### config.mk
export PLATFORM = asap7
export DESIGN_NAME = fifo_rd_stream
export DESIGN_NICKNAME = d
export VERILOG_FILES = /design/src/rtl/fifo_pkg.sv /design/src/rtl/fifo_skid_buf.sv /design/src/rtl/fifo_rd_stream.sv
export SDC_FILE = /design/constraint.sdc
export NUM_CORES = 1
export LEC_CHECK = 0
export BUFFER_PORTS_ARGS = -buffer_cell BUFx2_ASAP7_75t_R
export CORE_ASPECT_RATIO = 0.5
export CORE_UTILIZATION = 35
export CORNER = BC
export CTS_CLUSTER_SIZE = 10
export DETAILED_ROUTE_END_ITERATION = 12
export GPL_TIMING_DRIVEN = 0
export PLACE_DENSITY_LB_ADDON = 0.1
export SYNTH_ARGS = -nofsm -noshare
export SYNTH_HDL_FRONTEND = slang
export SYNTH_SLANG_ARGS = --single-unit
export TNS_END_PERCENT = 10
### constraint.sdc
# times in ps, capacitances in fF
create_clock -name rd_clk -period 180 [get_ports rd_clk]
set_input_delay 18 -clock rd_clk [delete_from_list [all_inputs] [get_ports rd_clk]]
set_output_delay 18 -clock rd_clk [all_outputs]
set_load 5 [all_outputs]
### src/rtl/fifo_pkg.sv
// rtl/fifo_pkg.sv - shared widths, latency and skid-depth constants for the FIFO read-side stream engine
package fifo_pkg;
   localparam int DEFAULT_WIDTH   = 32;
   localparam int FIFO_RD_LATENCY = 1;
   localparam int SKID_DEPTH      = 2;

   typedef logic [1:0] count_t;

   function automatic int beat_width(input int pkt_len);
      return (pkt_len > 1) ? $clog2(pkt_len) : 1;
   endfunction
endpackage

### src/rtl/fifo_skid_buf.sv
// rtl/fifo_skid_buf.sv - two-entry output buffer; slot0 is the head and drives the stream data
module fifo_skid_buf
   import fifo_pkg::*;
#(
   parameter int WIDTH = DEFAULT_WIDTH
) (
   input  logic             clk,
   input  logic             rst,
   input  logic             wr_valid,
   input  logic [WIDTH-1:0] wr_data,
   input  logic             rd_ready,
   output logic             rd_valid,
   output logic [WIDTH-1:0] rd_data,
   output logic             pop,
   output count_t           count
);
   logic [WIDTH-1:0] slot0;
   logic [WIDTH-1:0] slot1;
   count_t           after_pop;

   assign rd_valid  = (count != 2'd0);
   assign pop       = rd_valid & rd_ready;
   assign after_pop = count - count_t'(pop);
   assign rd_data   = slot0;

   // The capture is ordered after the shift so a word landing in an emptied buffer wins slot0.
   always_ff @(posedge clk or posedge rst) begin
      if (rst) begin
         count <= '0;
         slot0 <= '0;
         slot1 <= '0;
      end else begin
         count <= after_pop + count_t'(wr_valid);
         if (pop)
            slot0 <= slot1;
         if (wr_valid) begin
            if (after_pop == 2'd0)
               slot0 <= wr_data;
            else
               slot1 <= wr_data;
         end
      end
   end
endmodule

### src/rtl/fifo_rd_stream.sv
// rtl/fifo_rd_stream.sv - drains a FIFO read port into a valid/ready stream; m_last built only with FIFO_RD_LAST_EN
module fifo_rd_stream
   import fifo_pkg::*;
#(
   parameter int WIDTH   = DEFAULT_WIDTH,
   parameter int PKT_LEN = 16
) (
   input  logic             rd_clk,
   input  logic             rd_rst,
   output logic             fifo_rd_en,
   input  logic             fifo_empty,
   input  logic [WIDTH-1:0] fifo_rd_data,
   output logic             m_valid,
   input  logic             m_ready,
   output logic [WIDTH-1:0] m_data,
   output logic             m_last
);
   logic       inflight;
   logic       pop;
   count_t     count;
   logic [2:0] occupancy;

   if (PKT_LEN < 1 || FIFO_RD_LATENCY != 1) begin : g_bad_cfg
      $error("fifo_rd_stream: PKT_LEN must be >= 1 and the FIFO read latency must be 1");
   end

   // Words already owned (buffered or in flight) after this cycle's pop must leave room for one more.
   assign occupancy  = {1'b0, count} + {2'b00, inflight} - {2'b00, pop};
   assign fifo_rd_en = ~rd_rst & ~fifo_empty & (occupancy < 3'(SKID_DEPTH));

   always_ff @(posedge rd_clk or posedge rd_rst) begin
      if (rd_rst)
         inflight <= 1'b0;
      else
         inflight <= fifo_rd_en;
   end

   fifo_skid_buf #(
      .WIDTH(WIDTH)
   ) u_skid (
      .clk      (rd_clk),
      .rst      (rd_rst),
      .wr_valid (inflight),
      .wr_data  (fifo_rd_data),
      .rd_ready (m_ready),
      .rd_valid (m_valid),
      .rd_data  (m_data),
      .pop      (pop),
      .count    (count)
   );

`ifdef FIFO_RD_LAST_EN
   localparam int            BW       = beat_width(PKT_LEN);
   localparam logic [BW-1:0] BEAT_MAX = BW'(PKT_LEN - 1);

   logic [BW-1:0] beat;

   always_ff @(posedge rd_clk or posedge rd_rst) begin
      if (rd_rst)
         beat <= '0;
      else if (pop)
         beat <= (beat == BEAT_MAX) ? '0 : beat + BW'(1);
   end

   assign m_last = m_valid & (beat == BEAT_MAX);
`else
   assign m_last = 1'b0;
`endif
endmodule

### asap7_excerpts/config.mk
# Excerpt of asap7/config.mk
# A value set with ?= is a default, which the design's own settings replace.
export DONT_USE_CELLS          = *x1p*_ASAP7* *xp*_ASAP7*
export DONT_USE_CELLS          += SDF* ICG*
export PLACE_DENSITY ?= 0.60
export MIN_ROUTING_LAYER       ?= M2
export MIN_CLK_ROUTING_LAYER   ?= M4
export MAX_ROUTING_LAYER       ?= M7
### asap7_excerpts/tech.lef
# Excerpt of asap7/lef/asap7_tech_1x_201209.lef
LAYER M2
  TYPE ROUTING ;
  DIRECTION HORIZONTAL ;
  WIDTH 0.018 ;
  PITCH 0.045 0.036 ;
END M2
LAYER M3
  TYPE ROUTING ;
  DIRECTION VERTICAL ;
  PITCH 0.036 ;
  WIDTH 0.018 ;
END M3
LAYER M4
  TYPE ROUTING ;
  DIRECTION HORIZONTAL ;
  PITCH 0.048 ;
  WIDTH 0.024 ;
END M4
LAYER M5
  TYPE ROUTING ;
  DIRECTION VERTICAL ;
  PITCH 0.048 ;
  WIDTH 0.024 ;
END M5
LAYER M6
  TYPE ROUTING ;
  DIRECTION HORIZONTAL ;
  PITCH 0.064 ;
  WIDTH 0.032 ;
END M6
LAYER M7
  TYPE ROUTING ;
  DIRECTION VERTICAL ;
  PITCH 0.064 ;
  WIDTH 0.032 ;
  TYPE ROUTING ;
  DIRECTION VERTICAL ;
END M7
# Excerpt of asap7/lef/asap7sc7p5t_28_R_1x_220121a.lef
SITE asap7sc7p5t
  CLASS CORE ;
  SIZE 0.054 BY 0.270 ;
END asap7sc7p5t
### asap7_excerpts/setRC.tcl
# Excerpt of asap7/setRC.tcl
# Resistance in kohm and capacitance in fF, per um of wire. Final timing uses extracted values instead.
set_layer_rc -layer M2 -resistance 4.62311E-02 -capacitance 1.84542E-01
set_layer_rc -layer M3 -resistance 3.63251E-02 -capacitance 1.53955E-01
set_layer_rc -layer M4 -resistance 2.03083E-02 -capacitance 1.89434E-01
set_layer_rc -layer M5 -resistance 1.93005E-02 -capacitance 1.71593E-01
set_layer_rc -layer M6 -resistance 1.18619E-02 -capacitance 1.76146E-01
set_layer_rc -layer M7 -resistance 1.25311E-02 -capacitance 1.47030E-01
set_wire_rc -signal -resistance 3.23151E-02 -capacitance 1.73323E-01
set_wire_rc -clock -resistance 5.13971E-02 -capacitance 1.44549E-01
### asap7_excerpts/cells.lib
/* Excerpt of the cell library that the flow read, with its values unchanged. It holds, for a
   selection of cell families, the type with the most total area after synthesis (run 1). It also
   covers part of the worst setup path after synthesis (run 1). Delay tables are given for some arcs
   of that path, cut to the rows and columns near its slews and loads. Of an arc's conditions, only
   those that set its delay on the path are kept. Further tables are examples, with their first few
   index points only. All files have the units and conditions of the first. Everything else is left
   out. */
/* asap7/lib/NLDM/asap7sc7p5t_AO_RVT_FF_nldm_211120.lib.gz */
library (asap7sc7p5t_AO_RVT_FF_nldm_211120) {
  delay_model : table_lookup;
  capacitive_load_unit (1,ff);
  leakage_power_unit : "1pW";
  time_unit : "1ps";
  voltage_unit : "1V";
  input_threshold_pct_fall : 50;
  input_threshold_pct_rise : 50;
  nom_temperature : 0;
  nom_voltage : 0.77;
  output_threshold_pct_fall : 50;
  output_threshold_pct_rise : 50;
  slew_lower_threshold_pct_fall : 10;
  slew_lower_threshold_pct_rise : 10;
  slew_upper_threshold_pct_fall : 90;
  slew_upper_threshold_pct_rise : 90;
  operating_conditions (PVT_0P77V_0C) {
    process : 1;
    temperature : 0;
    voltage : 0.77;
  }
  lu_table_template (delay_template_7x7_x1) {
    variable_1 : input_net_transition;
    variable_2 : total_output_net_capacitance;
  }
  cell (AOI21x1_ASAP7_75t_R) {
    area : 0.11664;
    leakage_power () {
      value : 80.7926;
    }
    pin (Y) {
      direction : output;
      function : "(!A1 * !B) + (!A2 * !B)";
      timing () {
        related_pin : "B";
        timing_sense : negative_unate;
        timing_type : combinational;
        when : "(A1 * !A2)";
        cell_rise (delay_template_7x7_x1) {
          index_1 ("10, 20");
          index_2 ("1.44, 2.88, 5.76");
          values ( \
            "10.9626, 14.6989, 22.0752", \
            "13.8547, 17.8818, 25.2913" \
          );
        }
      }
    }
    pin (A1) {
      direction : input;
      capacitance : 1.23979;
    }
    pin (A2) {
      direction : input;
      capacitance : 1.08977;
    }
    pin (B) {
      direction : input;
      capacitance : 1.24162;
    }
  }
}
/* asap7/lib/NLDM/asap7sc7p5t_INVBUF_RVT_FF_nldm_220122.lib.gz */
library (asap7sc7p5t_INVBUF_RVT_FF_nldm_211120) {
  lu_table_template (delay_template_7x7_x1) {
    variable_1 : input_net_transition;
    variable_2 : total_output_net_capacitance;
  }
  cell (BUFx3_ASAP7_75t_R) {
    area : 0.08748;
    pin (Y) {
      direction : output;
      function : "A";
      timing () {
        related_pin : "A";
        timing_sense : positive_unate;
        timing_type : combinational;
        cell_fall (delay_template_7x7_x1) {
          index_1 ("5, 10, 20");
          index_2 ("5.76, 11.52");
          values ( \
            "16.5021, 21.2998", \
            "18.1104, 22.91", \
            "21.196, 26.0084" \
          );
        }
      }
    }
    pin (A) {
      direction : input;
      capacitance : 0.693513;
    }
  }
  cell (BUFx6f_ASAP7_75t_R) {
    area : 0.1458;
    pin (Y) {
      direction : output;
      function : "A";
      timing () {
        related_pin : "A";
        timing_sense : positive_unate;
        timing_type : combinational;
        cell_fall (delay_template_7x7_x1) {
          index_1 ("10, 20, 40");
          index_2 ("5.76, 11.52");
          values ( \
            "14.9841, 17.745", \
            "18.0847, 20.795", \
            "22.59, 25.426" \
          );
        }
      }
    }
    pin (A) {
      direction : input;
      capacitance : 1.33316;
    }
  }
  cell (INVx1_ASAP7_75t_R) {
    area : 0.04374;
    leakage_power () {
      value : 32.6162;
    }
    pin (Y) {
      direction : output;
      function : "!A";
    }
    pin (A) {
      direction : input;
      capacitance : 0.683716;
    }
  }
}
/* asap7/lib/NLDM/asap7sc7p5t_OA_RVT_FF_nldm_211120.lib.gz */
library (asap7sc7p5t_OA_RVT_FF_nldm_211120) {
  lu_table_template (delay_template_7x7_x1) {
    variable_1 : input_net_transition;
    variable_2 : total_output_net_capacitance;
  }
  cell (OA21x2_ASAP7_75t_R) {
    area : 0.10206;
    leakage_power () {
      value : 118.393;
    }
    pin (Y) {
      direction : output;
      function : "(A1 * B) + (A2 * B)";
      timing () {
        related_pin : "A1";
        timing_sense : positive_unate;
        timing_type : combinational;
        cell_fall (delay_template_7x7_x1) {
          index_1 ("10, 20, 40");
          index_2 ("2.88, 5.76");
          values ( \
            "20.5361, 24.6566", \
            "22.7275, 26.8179", \
            "26.284, 30.5035" \
          );
        }
      }
    }
    pin (A1) {
      direction : input;
      capacitance : 0.618357;
    }
    pin (A2) {
      direction : input;
      capacitance : 0.64849;
    }
    pin (B) {
      direction : input;
      capacitance : 0.636321;
    }
  }
}
/* asap7/lib/NLDM/asap7sc7p5t_SIMPLE_RVT_FF_nldm_211120.lib.gz */
library (asap7sc7p5t_SIMPLE_RVT_FF_nldm_250407) {
  lu_table_template (delay_template_7x7) {
    variable_1 : input_net_transition;
    variable_2 : total_output_net_capacitance;
  }
  cell (NOR3x1_ASAP7_75t_R) {
    area : 0.16038;
    pin (Y) {
      direction : output;
      function : "(!A * !B * !C)";
      timing () {
        related_pin : "C";
        timing_sense : negative_unate;
        timing_type : combinational;
        cell_fall (delay_template_7x7) {
          index_1 ("10, 20");
          index_2 ("1.44, 2.88, 5.76");
          values ( \
            "12.8397, 16.4296, 23.3485", \
            "15.9371, 19.5794, 26.5266" \
          );
        }
      }
    }
    pin (A) {
      direction : input;
      capacitance : 1.43523;
    }
    pin (B) {
      direction : input;
      capacitance : 1.39649;
    }
    pin (C) {
      direction : input;
      capacitance : 1.3572;
    }
  }
}
/* asap7/lib/NLDM/asap7sc7p5t_SEQ_RVT_FF_nldm_220123.lib */
library (asap7sc7p5t_SEQ_RVT_FF_nldm_220123) {
  lu_table_template (delay_template_7x7) {
    variable_1 : input_net_transition;
    variable_2 : total_output_net_capacitance;
  }
  power_lut_template (passive_power_template_7x1) {
    variable_1 : input_transition_time;
  }
  cell (DFFASRHQNx1_ASAP7_75t_R) {
    area : 0.37908;
    leakage_power () {
      value : 190.671;
    }
    pin (QN) {
      direction : output;
      function : "IQN";
      timing () {
        related_pin : "CLK";
        timing_sense : non_unate;
        timing_type : rising_edge;
        cell_fall (delay_template_7x7) {
          index_1 ("5, 10");
          index_2 ("2.88, 5.76");
          values ( \
            "46.7566, 56.3899", \
            "48.2945, 57.9249" \
          );
        }
      }
    }
    pin (CLK) {
      direction : input;
      capacitance : 0.503152;
      internal_power () {
        when : "(!D * !RESETN * !SETN * !QN)";
        rise_power (passive_power_template_7x1) {
          index_1 ("5, 10");
          values ( \
            "0.3345, 0.32966" \
          );
        }
      }
    }
    pin (D) {
      direction : input;
      capacitance : 0.623429;
    }
    pin (RESETN) {
      direction : input;
      capacitance : 0.802909;
    }
    pin (SETN) {
      direction : input;
      capacitance : 1.16446;
    }
    ff (IQN,IQNN) {
      clear : "!SETN";
      clocked_on : "CLK";
      next_state : "!D";
      preset : "!RESETN";
    }
  }
}
# After elaboration in Yosys (flattened, before gate mapping)
# Cells that the tools add are included.
word_totals:
  input_bits: 36
  elab_cells: 21
  output_inout_bits: 35
  ff_bits: 67
op_classes:
  n_reduce_logical: 3
  n_lt_le_gt_ge: 1
  muxes: 3
  bitwise: 6
  addsub: 4
op_table:
  columns: ["operator", "n"]
  rows:
  - ["$mux W32", 3]
  - ["$add A2 B1 Y3", 1]
  - ["$and A1 B1 Y1", 3]
  - ["$lt A3 B2 Y1 const B", 1]
  - ["$not A1 Y1", 3]
  - ["$sub A3 B1 Y3", 1]
  - ["$add A2 B1 Y2", 1]
  - ["$logic_not A2 Y1", 1]
  - ["$reduce_and A2 Y1", 1]
  - ["$reduce_bool A2 Y1", 1]
  - ["$sub A2 B1 Y2", 1]

# Longest topological paths before layout
# Gate-level depths: netlist (run 1).
logic_depth:
  ltp_word: 6
  depth_mapped: 6

# Cells and area by module
# Synthesis (run 1) repeated with hierarchy kept, for this count alone.
unflattened:
  hier_cells: 387
  area_unflattened_um2: 54.238
by_module_without_submodules:
  columns: ["module", "n_inst", "seq_area_each_um2", "cells_per_inst", "area_each_um2"]
  rows:
  - ["fifo_skid_buf", 1, 25.019, 374, 52.940]
  - ["fifo_rd_stream", 1, 0.379, 13, 1.298]

# Worst setup path after synthesis (run 1)
# Ideal clock, no wire load.
synth_timing:
  kind: "flip-flop to output port"
  from: "register u_skid.count[0]"
  to: "output fifo_rd_en"
  path_slack_ps: 12.7
  path_stages_with_launch: 6
  t_required_ps: 162.0
  arrival_ps: 149.3
  cell_sequence: "DFFASRHQNx1 OA21x2 BUFx6f BUFx3 AOI21x1 NOR3x1"
synth_via:
  elab_chain_len: 5
  elab_cells_between_ends: 6
  cone_classes: "add/sub (2); order compare (1); bitwise (2); reduce/logical (1)"
synth_rtl:
  columns: ["element", "line_no", "text"]
  rows:
  - ["start, declared", "fifo_skid_buf.sv:15", "output count_t count"]
  - ["start signal, assigned", "fifo_skid_buf.sv:33", "count <= after_pop + count_t'(wr_valid);"]
  - ["branches (longest 2 deep; another with $add A2 B1 Y3)", null, null]
  - ["$sub A3 B1 Y3 *", "fifo_rd_stream.sv:28", "assign occupancy = {1'b0, count} + {2'b00, inflight} - {2'b00, pop};"]
  - ["$lt A3 B2 Y1 *", "fifo_rd_stream.sv:29", "assign fifo_rd_en = ~rd_rst & ~fifo_empty & (occupancy < 3'(SKID_DEPTH));"]
  - ["$and A1 B1 Y1 *", "fifo_rd_stream.sv:29", null]
  - ["end, declared", "fifo_rd_stream.sv:10", "output logic fifo_rd_en,"]
# Mark *: on every way between the ends.

# Final worst setup path (run 1)
layout_timing:
  from: "register u_skid.count[1]"
  to: "output fifo_rd_en"
# The elaborated chain is that of the path after synthesis.

# The excerpt's cells in the synthesized netlist (run 1)
synth_cell_usage:
  columns: ["cell", "n", "total_area_um2"]
  rows:
  - ["DFFASRHQNx1", 67, 25.398]
  - ["OA21x2", 65, 6.634]
  - ["AOI21x1", 33, 3.849]
  - ["INVx1", 66, 2.887]
  - ["BUFx3", 6, 0.525]
  - ["BUFx6f", 2, 0.292]
  - ["NOR3x1", 1, 0.160]
  - ["types not in the excerpt (14)", 103, 12.189]
  - ["total", 343, 51.934]

# Cell delays on the worst setup path before layout (run 1)
# Ideal clock, no wire load.
synth_path_start:
  kind: "flip-flop to output port"
  launch_clock_arrival_ps: 0.0
synth_path_arcs:
  columns: ["cell", "arc", "edge_in_out", "input_slew_ps", "fanout", "load_fF", "cell_delay_ps", "out_arrival_ps"]
  rows:
  - ["DFFASRHQNx1", "CLK to QN", "rise to fall", 0.0, 5, 3.85, 48.5, 48.5]
  - ["OA21x2", "A1 to Y", "fall to fall", 31.4, 4, 3.06, 25.0, 73.5]
  - ["BUFx6f", "A to Y", "fall to fall", 12.5, 10, 8.95, 17.3, 90.8]
  - ["BUFx3", "A to Y", "fall to fall", 11.1, 10, 7.07, 19.5, 110.3]
  - ["AOI21x1", "B to Y", "fall to rise", 14.9, 2, 1.87, 13.5, 123.8]
  - ["NOR3x1", "C to Y", "rise to fall", 17.8, 2, 5.62, 25.5, 149.3]
synth_path_end:
  arrival_ps: 149.3
  t_required_ps: 162.0
  path_slack_ps: 12.7

==> results of run 1 <==
stage by stage:
stage                     std cells  setup WS (ps)  setup TNS (ps)
final                           634          -9.54           -13.9
after global routing            634          -17.0           -26.9
after CTS                       631          -10.5           -17.7
after detailed placement        540          -11.7           -11.7
after global placement          539          -12.8            -702
after floorplan                 409           12.7               0
per-layer routing:
metal | GRT usage | wire (um) | up-vias | part of all wire
M1 | - | - | 1570 | -
M2 | 0.176 | 524 | 2385 | 0.43
M3 | 0.139 | 551 | 226 | 0.45
M4 | 0.0264 | 99 | 53 | 0.082
M5 | 0.0207 | 39 | 0 | 0.032
M6 | 0 | 0 | 0 | 0
M7 | 0 | 0 | - | 0
path summary, 6_finish.rpt:
kind | cells after the start | slack (ps) | start | endpoint
worst min-delay path | 3 | 4 | rd_rst | inflight
worst max register to register | 6 | 5 | inflight | u_skid.rd_data[15]
max in group asynchronous | 4 | 109 | rd_rst | u_skid.rd_data[16]
min in group rd_clk | 3 | 5 | m_ready | u_skid.count[0]
worst max-delay path | 5 | -10 | u_skid.count[1] | fifo_rd_en
worst min register to register | 2 | 48 | u_skid.slot1[1] | u_skid.slot1[1]
flip-flops by register name, summed over array words and instances, names as in the netlist:
| register | flops |
|---|---|
| u_skid.count | 2 |
| inflight | 1 |
| u_skid.slot1 | 32 |
| u_skid.rd_data | 32 |
kinds of logic after synthesis:
logic type                after synthesis  share of synthesized area
other                                   2                    0.00168
buffers and inverters                 102                      0.121
xor gates and xnor gates                2                    0.00618
and+or+nand+nor                         7                     0.0168
AOI/OAI and AO/OA                     163                      0.365
DFF                                    67                      0.489
repair_timing:
item	4_1_cts	5_1_grt
gates resized for setup	14	3
pin swaps	3	1
hold endpoints to repair	91	0
setup endpoints to repair	2	63
setup buffers	7	3
hold buffers	69	0
Yosys cell counts (2+ instances only):
cell type / instances / area [um2]
DFFASRHQNx1: 67 / 25.4
OAI22x1: 32 / 4.67
XNOR2x2: 2 / 0.321
BUFx6f: 2 / 0.292
OA21x2: 65 / 6.63
BUFx3: 6 / 0.525
AND2x2: 2 / 0.175
AO32x1: 32 / 3.73
BUFx2: 23 / 1.68
INVx2: 2 / 0.117
BUFx12f: 3 / 0.787
AOI21x1: 33 / 3.85
INVx1: 66 / 2.89
report_power, final:
group          total [mW]  internal (mW)  switching (mW)
logic                1.78          0.855           0.929
registers            1.16          0.998           0.159
clock network       0.408          0.212           0.196
layout make-up:
cell class	instances	area (um2)	share of cell area
flip-flops and latches	67	25.4	0.364
multi-input cells	172	20.2	0.289
repair buffers	148	11.3	0.162
plain buffers	33	3.38	0.0485
inverters	68	3.06	0.0439
tie cells	68	2.97	0.0426
well taps	62	1.81	0.0259
clock buffers	15	1.62	0.0232
clock inverters	1	0.0729	0.00104
worst max-delay path, stage by stage (launching register included):
cell and delay [ps]:
DFFASRHQNx1 44, BUFx3 18, AO21x1 17, AOI21x1 13
NOR3x1 13, BUFx3 19
==> run summary, run 1 <==
The run finished, with violations left. The checks that failed: setup timing. The final weighted congestion in routability-driven placement is 0.545. Power spread over the standard cell area amounts to 48000 mW/mm2.

The number of top-level pins came out at 71. In the synthesized netlist the async set-or-reset flop fraction comes to 1.00. The initial utilization of the core area, before any placement, comes to 0.361. The total wire length came out at around 1.2 mm. The transition time of the tightest slew-check pin came out at 95.3 ps. The total clock sinks came out at 67. The hold violation total from the final report is 0. Setup repair after global routing could not meet its margin everywhere. After detailed routing, the number of remaining DRC violations is 0.

The mean routed wirelength per cell came out at 1.91 um. The worst setup path is of the reg2out kind. The post-synthesis to final-layout area growth is 34.4%. STA classifies the critical path startpoint as a register. Max-cap violations in this run came to 0.

From bottom edge to top edge, the die measures approximately 11 um. The final global-route overflow total is 0. The first-pass GRT wire length is 1.90 mm.

The data required time of the worst path is around 160 ps. The CTS buffer count is 9. The root buffer cell chosen for the clock tree is BUFx4. Using the TritonRoute via totals, the vias-per-cell ratio works out to 6.68.

The number of detailed-routing iterations run before antenna repair came out at 3. Along the worst path, the maximum fanout reaches 3. The overall power after layout is 3.35 mW. The core area is 144 um2.

The maximum operating frequency is 5280 MHz. The total count of max-transition violations in the final report was 0. The synthesized flop and latch total came out at 67. In the post-route analysis, the smallest setup slack over all paths is -9.54 ps.

The share of post-route cells with drive strength above 1 came out at 0.476. The depth of the CTS H-tree is 3. The leading cell type in the layout, fill and taps excluded is BUFx2.

After the first detailed-routing iteration, the DRC count stood at 75. For this run, the number of Yosys warnings is 1. The die covers 204 um2. The final route contains around 4200 vias.

Port buffering added just under 70 buffers. The fraction of the cycle the final worst path needs is 1.05. The antenna cell count came out at 0. The TritonCTS clock tree is built. The worst slew margin relative to its limit came out at 0.702.

The instance area at placement came out at 61.9 um2. Of the synthesized area, sequential elements account for 0.489. The number of standard-cell rows in the floorplan is 31.

The total standard cell area after synthesis is 51.9 um2. On the final layout, the worst hold slack is 3.84 ps. For this run, the post-layout net count is around 600. The via count of the first global-routing pass is 3917. Clock-pin slew was measured on the worst setup and hold paths at 16 ps.

The clock insertion delay at the later pin of the skew report is ~46 ps. The largest net degree at the start of global routing is 42. In the layout the commonest cells are 159 x BUFx2, 67 x DFFASRHQNx1, 67 x TIEHIx1. In this run the deepest clock path goes through 2 buffers.

The final setup violation count came out at 2. The synthesized netlist contains 21 unique library cells. The die outline width came out at 19.2 um. The final instance area came out at 69.8 um2. The synthesized instance count is around 340. The class of the worst hold path is in2async. The worst setup path is captured at a primary output. Once layout is complete, the utilization of the core stands at 0.486. The average cell area after synthesis came out at roughly 0.15 um2. In the synthesized netlist the dominant register cell turns out to be DFFASRHQNx1. Across the VDD grid, the largest voltage drop is about 9400 uV. The wire-length estimate of the detail-placed layout is between 800 and 900 um. The leakage power figure came out at roughly 33 nW. The arrival time at the worst endpoint came out at 172 ps. The final clock skew is ~2.2 ps. For this run, the total global-route usage over all layers was measured as 0.0739. The count of antenna-violating nets left after detailed routing is 0. Counting I/O delays and the setup requirement, the final critical path takes 190 ps. The fill cell instance count of the final layout is 798.
Note: power is estimated with default switching activity, not from simulation.
==> run 2: changes to the inputs <==
Clock period 180 ps to 230 ps, I/O delays scaled along.
==> run 2 against run 1 <==
- the flow now finishes without violations
- critical path depth is the same
- final cell count is 6.3% lower
- register-to-register slack better by 49 ps
- first-iteration DRC count decreased by 23%
- routed wire length fell by 2.8%
- critical path type unchanged
- largest cell class unchanged
- largest power group unchanged
- highest routed layer unchanged
==> run summary, run 2 (synthesis gave the netlist of run 1 again) <==
The run finished with clean final reports. The worst setup path is captured at a primary output. The worst setup slack for register-to-register paths came out at 54 ps (+49 ps). The clock insertion delay at the later pin of the skew report came out at 46 ps (about the same).

The maximum buffer depth of the clock tree came out at 2 (unchanged). The count of antenna-violating nets left after detailed routing is 0 (unchanged). The worst hold-check slack came to 2.24 ps (-1.60 ps). The largest net degree at the start of global routing came out at 42 (unchanged). The number of port buffers was 68 (unchanged). The net count reported at finish was 563 (-6.6%).

The library cells used most frequently in the layout, excluding fill and tap cells, are 131 x BUFx2, 67 x DFFASRHQNx1, 67 x TIEHIx1. The first-pass GRT wire length is 1.85 mm (-2.5%). The depth of the CTS H-tree is 3 (unchanged).

The tree is rooted in a BUFx4. The mean routed wirelength per cell is 1.99 um (+3.7%). The smallest setup slack after layout is 8.32 ps (+17.9 ps). The biggest fanout along the worst timing path is 10 (+7). The fraction of the cycle the final worst path needs came out at 0.964. The final setup violation count is 0 (-2). The placement-stage worst setup slack came out at 33.3 ps (+45.0 ps).

The worst setup path is of the reg2out kind. Setup repair after global routing left no endpoint under its margin. The smallest clock period supported by the final layout is computed as 222 ps. The clock-pin slew on the worst setup and hold paths came to 16 ps (about the same). The count of maximum capacitance violations is 0 (unchanged). The core area is 144 um2 (unchanged).

The total M4 wirelength after detailed routing is 97 um (-2.0%). The post-synthesis to final-layout area growth came out at 27.9%. The final weighted congestion in routability-driven placement was 0.545 (unchanged).

The leakage power figure is 30.1 nW (-7.7%). The worst slew margin relative to its limit came to 0.702 (about the same). The final instance area is 66.4 um2 (-4.9%).

The vertical extent of the die was 10.6 um (unchanged). The maximum vdd drop came out at 6690 uV (-29%). The hold violation total from the final report is 0 (unchanged). The number of top-level pins came out at 71 (unchanged). The power density of the placed cells came out at 38400 mW/mm2 (-20%). The number of DRC violations after detailed routing came out at 0 (unchanged). The maximum single-stage delay on the critical path came out at 39 ps (-5 ps). The setup TNS is 0 ps (+13.9 ps). The instance area at placement came to 61.9 um2 (unchanged). TritonCTS built the clock tree.

The number of detailed-routing iterations run before antenna repair is 4 (+1). The area enclosed by the die boundary is 204 um2 (unchanged). The average vias per placed instance came out at 6.76 (+1.2%). The arrival time at the worst endpoint is 199 ps (+27 ps).

The largest individual stage delay along the critical path comes from the cell DFFASRHQNx1. The via count of the first global-routing pass is 3734 (-4.7%). The overall power after layout is 2.55 mW (-24%). The antenna cell count came out at 0 (unchanged).

The global routing usage summed across all routing layers is 0.0723 (-0.00161). Leaving out fill and tap cells, the most frequent cell in the layout is BUFx2. The number of standard-cell rows in the floorplan came out at 31 (unchanged). The path class of the tightest hold or removal check is in2reg. The final clock skew came out at 2.36 ps (+0.106 ps).

The transition time of the tightest slew-check pin came out at 95.3 ps (+0.0244 ps). The die outline width came out at 19.2 um (unchanged). The effective utilization at floorplan is 0.361 (unchanged). The detailed-routed wire length on M3 came out at 531 um (-3.6%). The final global-route overflow total was 0 (unchanged).

The total count of max-transition violations in the final report came to 0 (unchanged). Counting stages on the worst path, the most repeated cell is BUFx2. The share of post-route cells with drive strength above 1 came out at 0.436 (-0.0394). The total clock sinks is 67 (unchanged). The maximum operating frequency came out at 4510 MHz. The routed via count came to 4015 (-5.2%). The CTS buffer count came out at 9 (unchanged). The number of design-rule violations left by the first detailed-router iteration was 58 (-23%). The critical path launch point type is a register.

The M2 wire length is 513 um (-2.1%). The total wire length is 1.18 mm (-2.8%). The data required time of the worst path was 207 ps (+45 ps).

The post-DP HPWL was 828 um (unchanged). The critical path goes through BUFx2 -> BUFx2 -> AOI21x1 -> NOR3x1 -> BUFx3.
run 2: changes by cell type in the layout (fill, tap and decap cells not counted), sizes merged:
cell,before,now
BUF,196,156
run 2: area by class of cell:
type	count	area [um2]
plain buffers	33	3.19
clock buffers	15	1.62
clock inverters	1	0.0729
fillers	782	77.3
inverters	68	3.02
multi-input cells	172	20.2
flip-flops and latches	67	25.4
well taps	62	1.81
tie cells	68	2.97
repair buffers	108	8.16
run 2: power by group:
part,switching [mW],internal [mW]
combinational,0.709,0.616
sequential,0.123,0.781
clock,0.153,0.166
total,0.985,1.56
run 2: timing repair:
| action | 4_1_cts | 5_1_grt |
|---|---|---|
| setup buffers | 2 | 0 |
| resized for setup | 1 | 0 |
| endpoints found under the hold margin | 91 | 0 |
| setup endpoints to repair | 1 | 0 |
| hold buffers | 37 | 0 |
run 2: path summary, 6_finish.rpt:
path / to / cells after the start / start
max: fifo_rd_en / 5 / inflight
min: u_skid.rd_data[5] / 4 / fifo_rd_data[5]
max reg2reg: u_skid.rd_data[15] / 6 / u_skid.count[0]
min reg2reg: u_skid.slot1[6] / 2 / u_skid.slot1[6]
max in group asynchronous: u_skid.rd_data[16] / 4 / rd_rst
min in group asynchronous: inflight / 3 / rd_rst
run 2: worst max-delay path: cells and delay by family (launching register included):
kind	cells	cell delay, ps
buffers and inverters	3	77
DFF	1	39
and+or+nand+nor	1	17
AOI/OAI and AO/OA	1	16
run 2: per-layer routing:
layer	share of wire	GRT usage	up-vias
M3	0.45	0.133	203
M7	0	0	-
M1	-	-	1490
M5	0.032	0.0201	0
M2	0.43	0.175	2272
M6	0	0	0
M4	0.082	0.0261	50
run 2: stage by stage:
stage,std cells,utilization
final,594,0.462
after global routing,594,0.462
after CTS,594,0.462
after detailed placement,540,0.431
after global placement,539,0.428
after floorplan,409,-
==> run 3: changes to the inputs <==
Settings changed: ABC_AREA set to 1, CAP_MARGIN set to 15, CELL_PAD_IN_SITES_DETAIL_PLACEMENT set to 1, CELL_PAD_IN_SITES_GLOBAL_PLACEMENT set to 1.
==> run 3 against run 2 <==
- combinational power decreased by 4%
- critical path type unchanged
- final cell count rose by 16%
- via count fell by 1.7%
- maximum frequency increased by 0.57%
- synthesized cell count rose by 36%
- setup slack better by 1.3 ps
- global-route usage down 0.57 points
- critical endpoint is now m_valid
- sequential power decreased by 16%
- cell area up 10%
==> run summary, run 3 <==
The worst setup slack for register-to-register paths is 38 ps (-16 ps). The number of placed cells counting well taps came out at 671 (+24%). Traced cell by cell, the critical path runs through NAND2x2 -> BUFx2 -> BUFx2. Among all cell types in the netlist, the one instantiated most often is INVx1. The post-cts resize count was 0 (-1). The final weighted congestion in routability-driven placement is 0.517 (-5.2%). The synthesized flop and latch total is 67 (unchanged). The antenna cell count came out at 0 (unchanged). Among the stages of the critical path, the cell type that occurs most often is BUFx2. The number of buffers inserted to repair setup after CTS is 0 (-2). The total wire length is 1.19 mm (+1.2%). The number of top-level pins was 71 (unchanged).

The synthesis warning total came to 1 (unchanged). The global routing usage summed across all routing layers was 0.0666 (-0.00569). The count of antenna-violating nets left after detailed routing is 0 (unchanged). The hold violation total from the final report is 0 (unchanged). The depth of the CTS H-tree came out at 3 (unchanged). The number of standard-cell rows in the floorplan is 34 (+9.7%). The minimum period implied by the final worst setup slack came out at 220 ps (-1.27 ps). The total count of max-transition violations in the final report is 0 (unchanged).

The number of different library cells in the post-synthesis netlist came to 20 (-4.8%). The count of placed standard cells in the final layout, fillers left out came out at 688 (+16%). The leading cell type in the layout, fill and taps excluded is INVx1.

The net count reported at finish is 652 (+16%). The biggest fanout along the worst timing path came out at 10 (unchanged). The area growth from synthesis to layout is 19.8%. The effective utilization at floorplan is 0.357 (-0.00404). In the synthesized netlist the dominant register cell turns out to be DFFASRHQNx1. The cell with the largest stage delay on the worst path is DFFASRHQNx1. The top cell type's share of synthesized area is 0.416 (-0.0734). The arrival time at the worst endpoint is 197 ps (about the same). Leaving out fill and tap cells, the most frequent cells in the layout are 98 x INVx1, 97 x NOR2x1, 88 x BUFx2. The number of design-rule violations left by the first detailed-router iteration is 71 (+22%). The average vias per placed instance came to 5.74 (-15%). The maximum single-stage delay on the critical path was 55 ps (+16 ps). Sorting the synthesized cells by area gives the leading types as DFFASRHQNx1 42%, NOR2x1 14%, NAND2x1 9.2%, NAND3x1 8.7%, NOR3x1 8.7%. The vertical extent of the die is 11.3 um (+6.9%). The number of port buffers was 68 (unchanged). The maximum buffer depth of the clock tree was 2 (unchanged).

The die outline width came out at 20.7 um (+7.6%). The maximum vdd drop came to 7150 uV (+6.9%). The utilization of the core after routing is 0.428 (-0.0342). The average cell area after synthesis came out at 0.131 um2 (-14%). The CTS buffer count was 9 (unchanged). The final setup violation count is 0 (unchanged).

The number of DRC violations after detailed routing is 0 (unchanged). The count of maximum capacitance violations came out at 0 (unchanged). The commonest cells after synthesis are 99 x INVx1, 97 x NOR2x1, 67 x DFFASRHQNx1. The synthesized instance count came out at 468 (+36%). The cell accounting for the most synthesized area is DFFASRHQNx1. The core area came out at 171 um2 (+19%). The worst slew margin relative to its limit came out at 0.595 (-0.107).

The share of flip-flops with an asynchronous set or reset after synthesis is 1.00 (unchanged). The clock insertion delay at the later pin of the skew report is 46 ps (about the same). The critical path is of the reg2out type. TritonCTS built the clock tree. The part of the Yosys area used for sequential elements came to 0.416 (-0.0734). The final clock skew is 2.17 ps (-0.186 ps). The number of buffers inserted for hold repair after clock tree synthesis is 2 (-95%). Setup repair after global routing left no endpoint under its margin.

The leakage power figure is 33.2 nW (+10%). The maximum operating frequency came out at 4540 MHz (+0.57%). The worst hold-check slack came out at 1.75 ps (-0.490 ps). The via count of the first global-routing pass came out at 4091 (+9.6%). The final global-route overflow total came out at 0 (unchanged). CTS placed an instance of BUFx4 at the clock tree root. The largest net degree at the start of global routing came out at 36 (-14%). The total clock sinks was 67 (unchanged). The final instance area is 73.2 um2 (+10%). The worst setup path is launched from a register.

The post-DP HPWL is 852 um (+2.9%). The clock-pin slew on the worst setup and hold paths came to 16 ps (about the same). The mean routed wirelength per cell is 1.74 um (-13%). The data required time of the worst path came out at 207 ps (about the same). The instance area at placement was 71.3 um2 (+15%). The fraction of the cycle the final worst path needs is 0.958 (-0.00550). The power density of the placed cells is 32400 mW/mm2 (-16%). The setup TNS came out at 0 ps (unchanged). STA classifies the critical path endpoint as a primary output. The routed via count is 3946 (-1.7%).

The total standard cell area after synthesis came out at 61.1 um2 (+18%). In this run the worst hold path is classified as in2async. The number of detailed-routing iterations run before antenna repair came out at 4 (unchanged).

The area enclosed by the die boundary is 235 um2 (+15%). The first-pass GRT wire length came out at 1.93 mm (+4.7%). The transition time of the tightest slew-check pin is 130 ps (+34.3 ps). The share of post-route cells with drive strength above 1 came out at 0.202 (-0.234). The run finished with clean final reports.
run 3: cell types whose count changed after synthesis, sizes merged, moves of 33 or more:
cell	change
NAND3	+33
NAND2	+65
NOR2	+98
OA21	-65
run 3: cell type report:
class                      count  area [um2]
buffer                        29        2.41
clock buffer                  14        1.69
clock inverter                 1      0.0729
fill                        1159        97.8
inverter                      99        4.34
multi-input combinational    271        28.9
sequential                    67        25.4
tap                           68        1.98
tie                           68        2.97
timing repair buffer          71        5.42
run 3: worst paths after layout:
kind | from | to | depth (start not counted)
hold / removal | rd_rst | u_skid.slot1[1] | 2
max in group asynchronous | rd_rst | u_skid.rd_data[18] | 3
setup / recovery | u_skid.count[1] | m_valid | 3
min in group rd_clk | fifo_rd_data[26] | u_skid.slot1[26] | 4
setup reg to reg | u_skid.count[0] | u_skid.rd_data[31] | 8
hold reg to reg | u_skid.rd_data[15] | u_skid.rd_data[15] | 3
run 3: metrics by stage:
| step | setup slack [ps] | power, mW |
|---|---|---|
| global placement | 24.8 | 2.05 |
| finish | 9.58 | 2.37 |
| global route | 1.42 | 2.47 |
| detailed placement | 40.0 | 2.06 |
| CTS | 6.34 | 2.40 |
| floorplan | 54.4 | 1.84 |
run 3: kinds of logic after synthesis:
logic type / count (synthesis) / share of synthesized area
other: 2 / 0.00143
DFF: 67 / 0.416
xor gates and xnor gates: 1 / 0.00262
AOI/OAI and AO/OA: 34 / 0.0496
buffers and inverters: 128 / 0.110
and+or+nand+nor: 236 / 0.420
run 3: worst max-delay path, delay by kind of cell (launching register included):
kind                   cells  cell delay (ps)
DFF                        1               55
and+or+nand+nor            1               27
buffers and inverters      2               66
run 3: per-layer routing:
metal	routed length, um	GRT usage	up-vias
M1	-	-	1605
M2	526	0.145	2164
M3	548	0.133	127
M4	74	0.0279	50
M5	44	0.0185	0
M6	0	0	0
M7	0	0	-
run 3: where the power goes:
group	switching (mW)	internal [mW]	total, mW
combinational	0.862	0.418	1.28
clock	0.159	0.178	0.337
sequential	0.0590	0.696	0.755
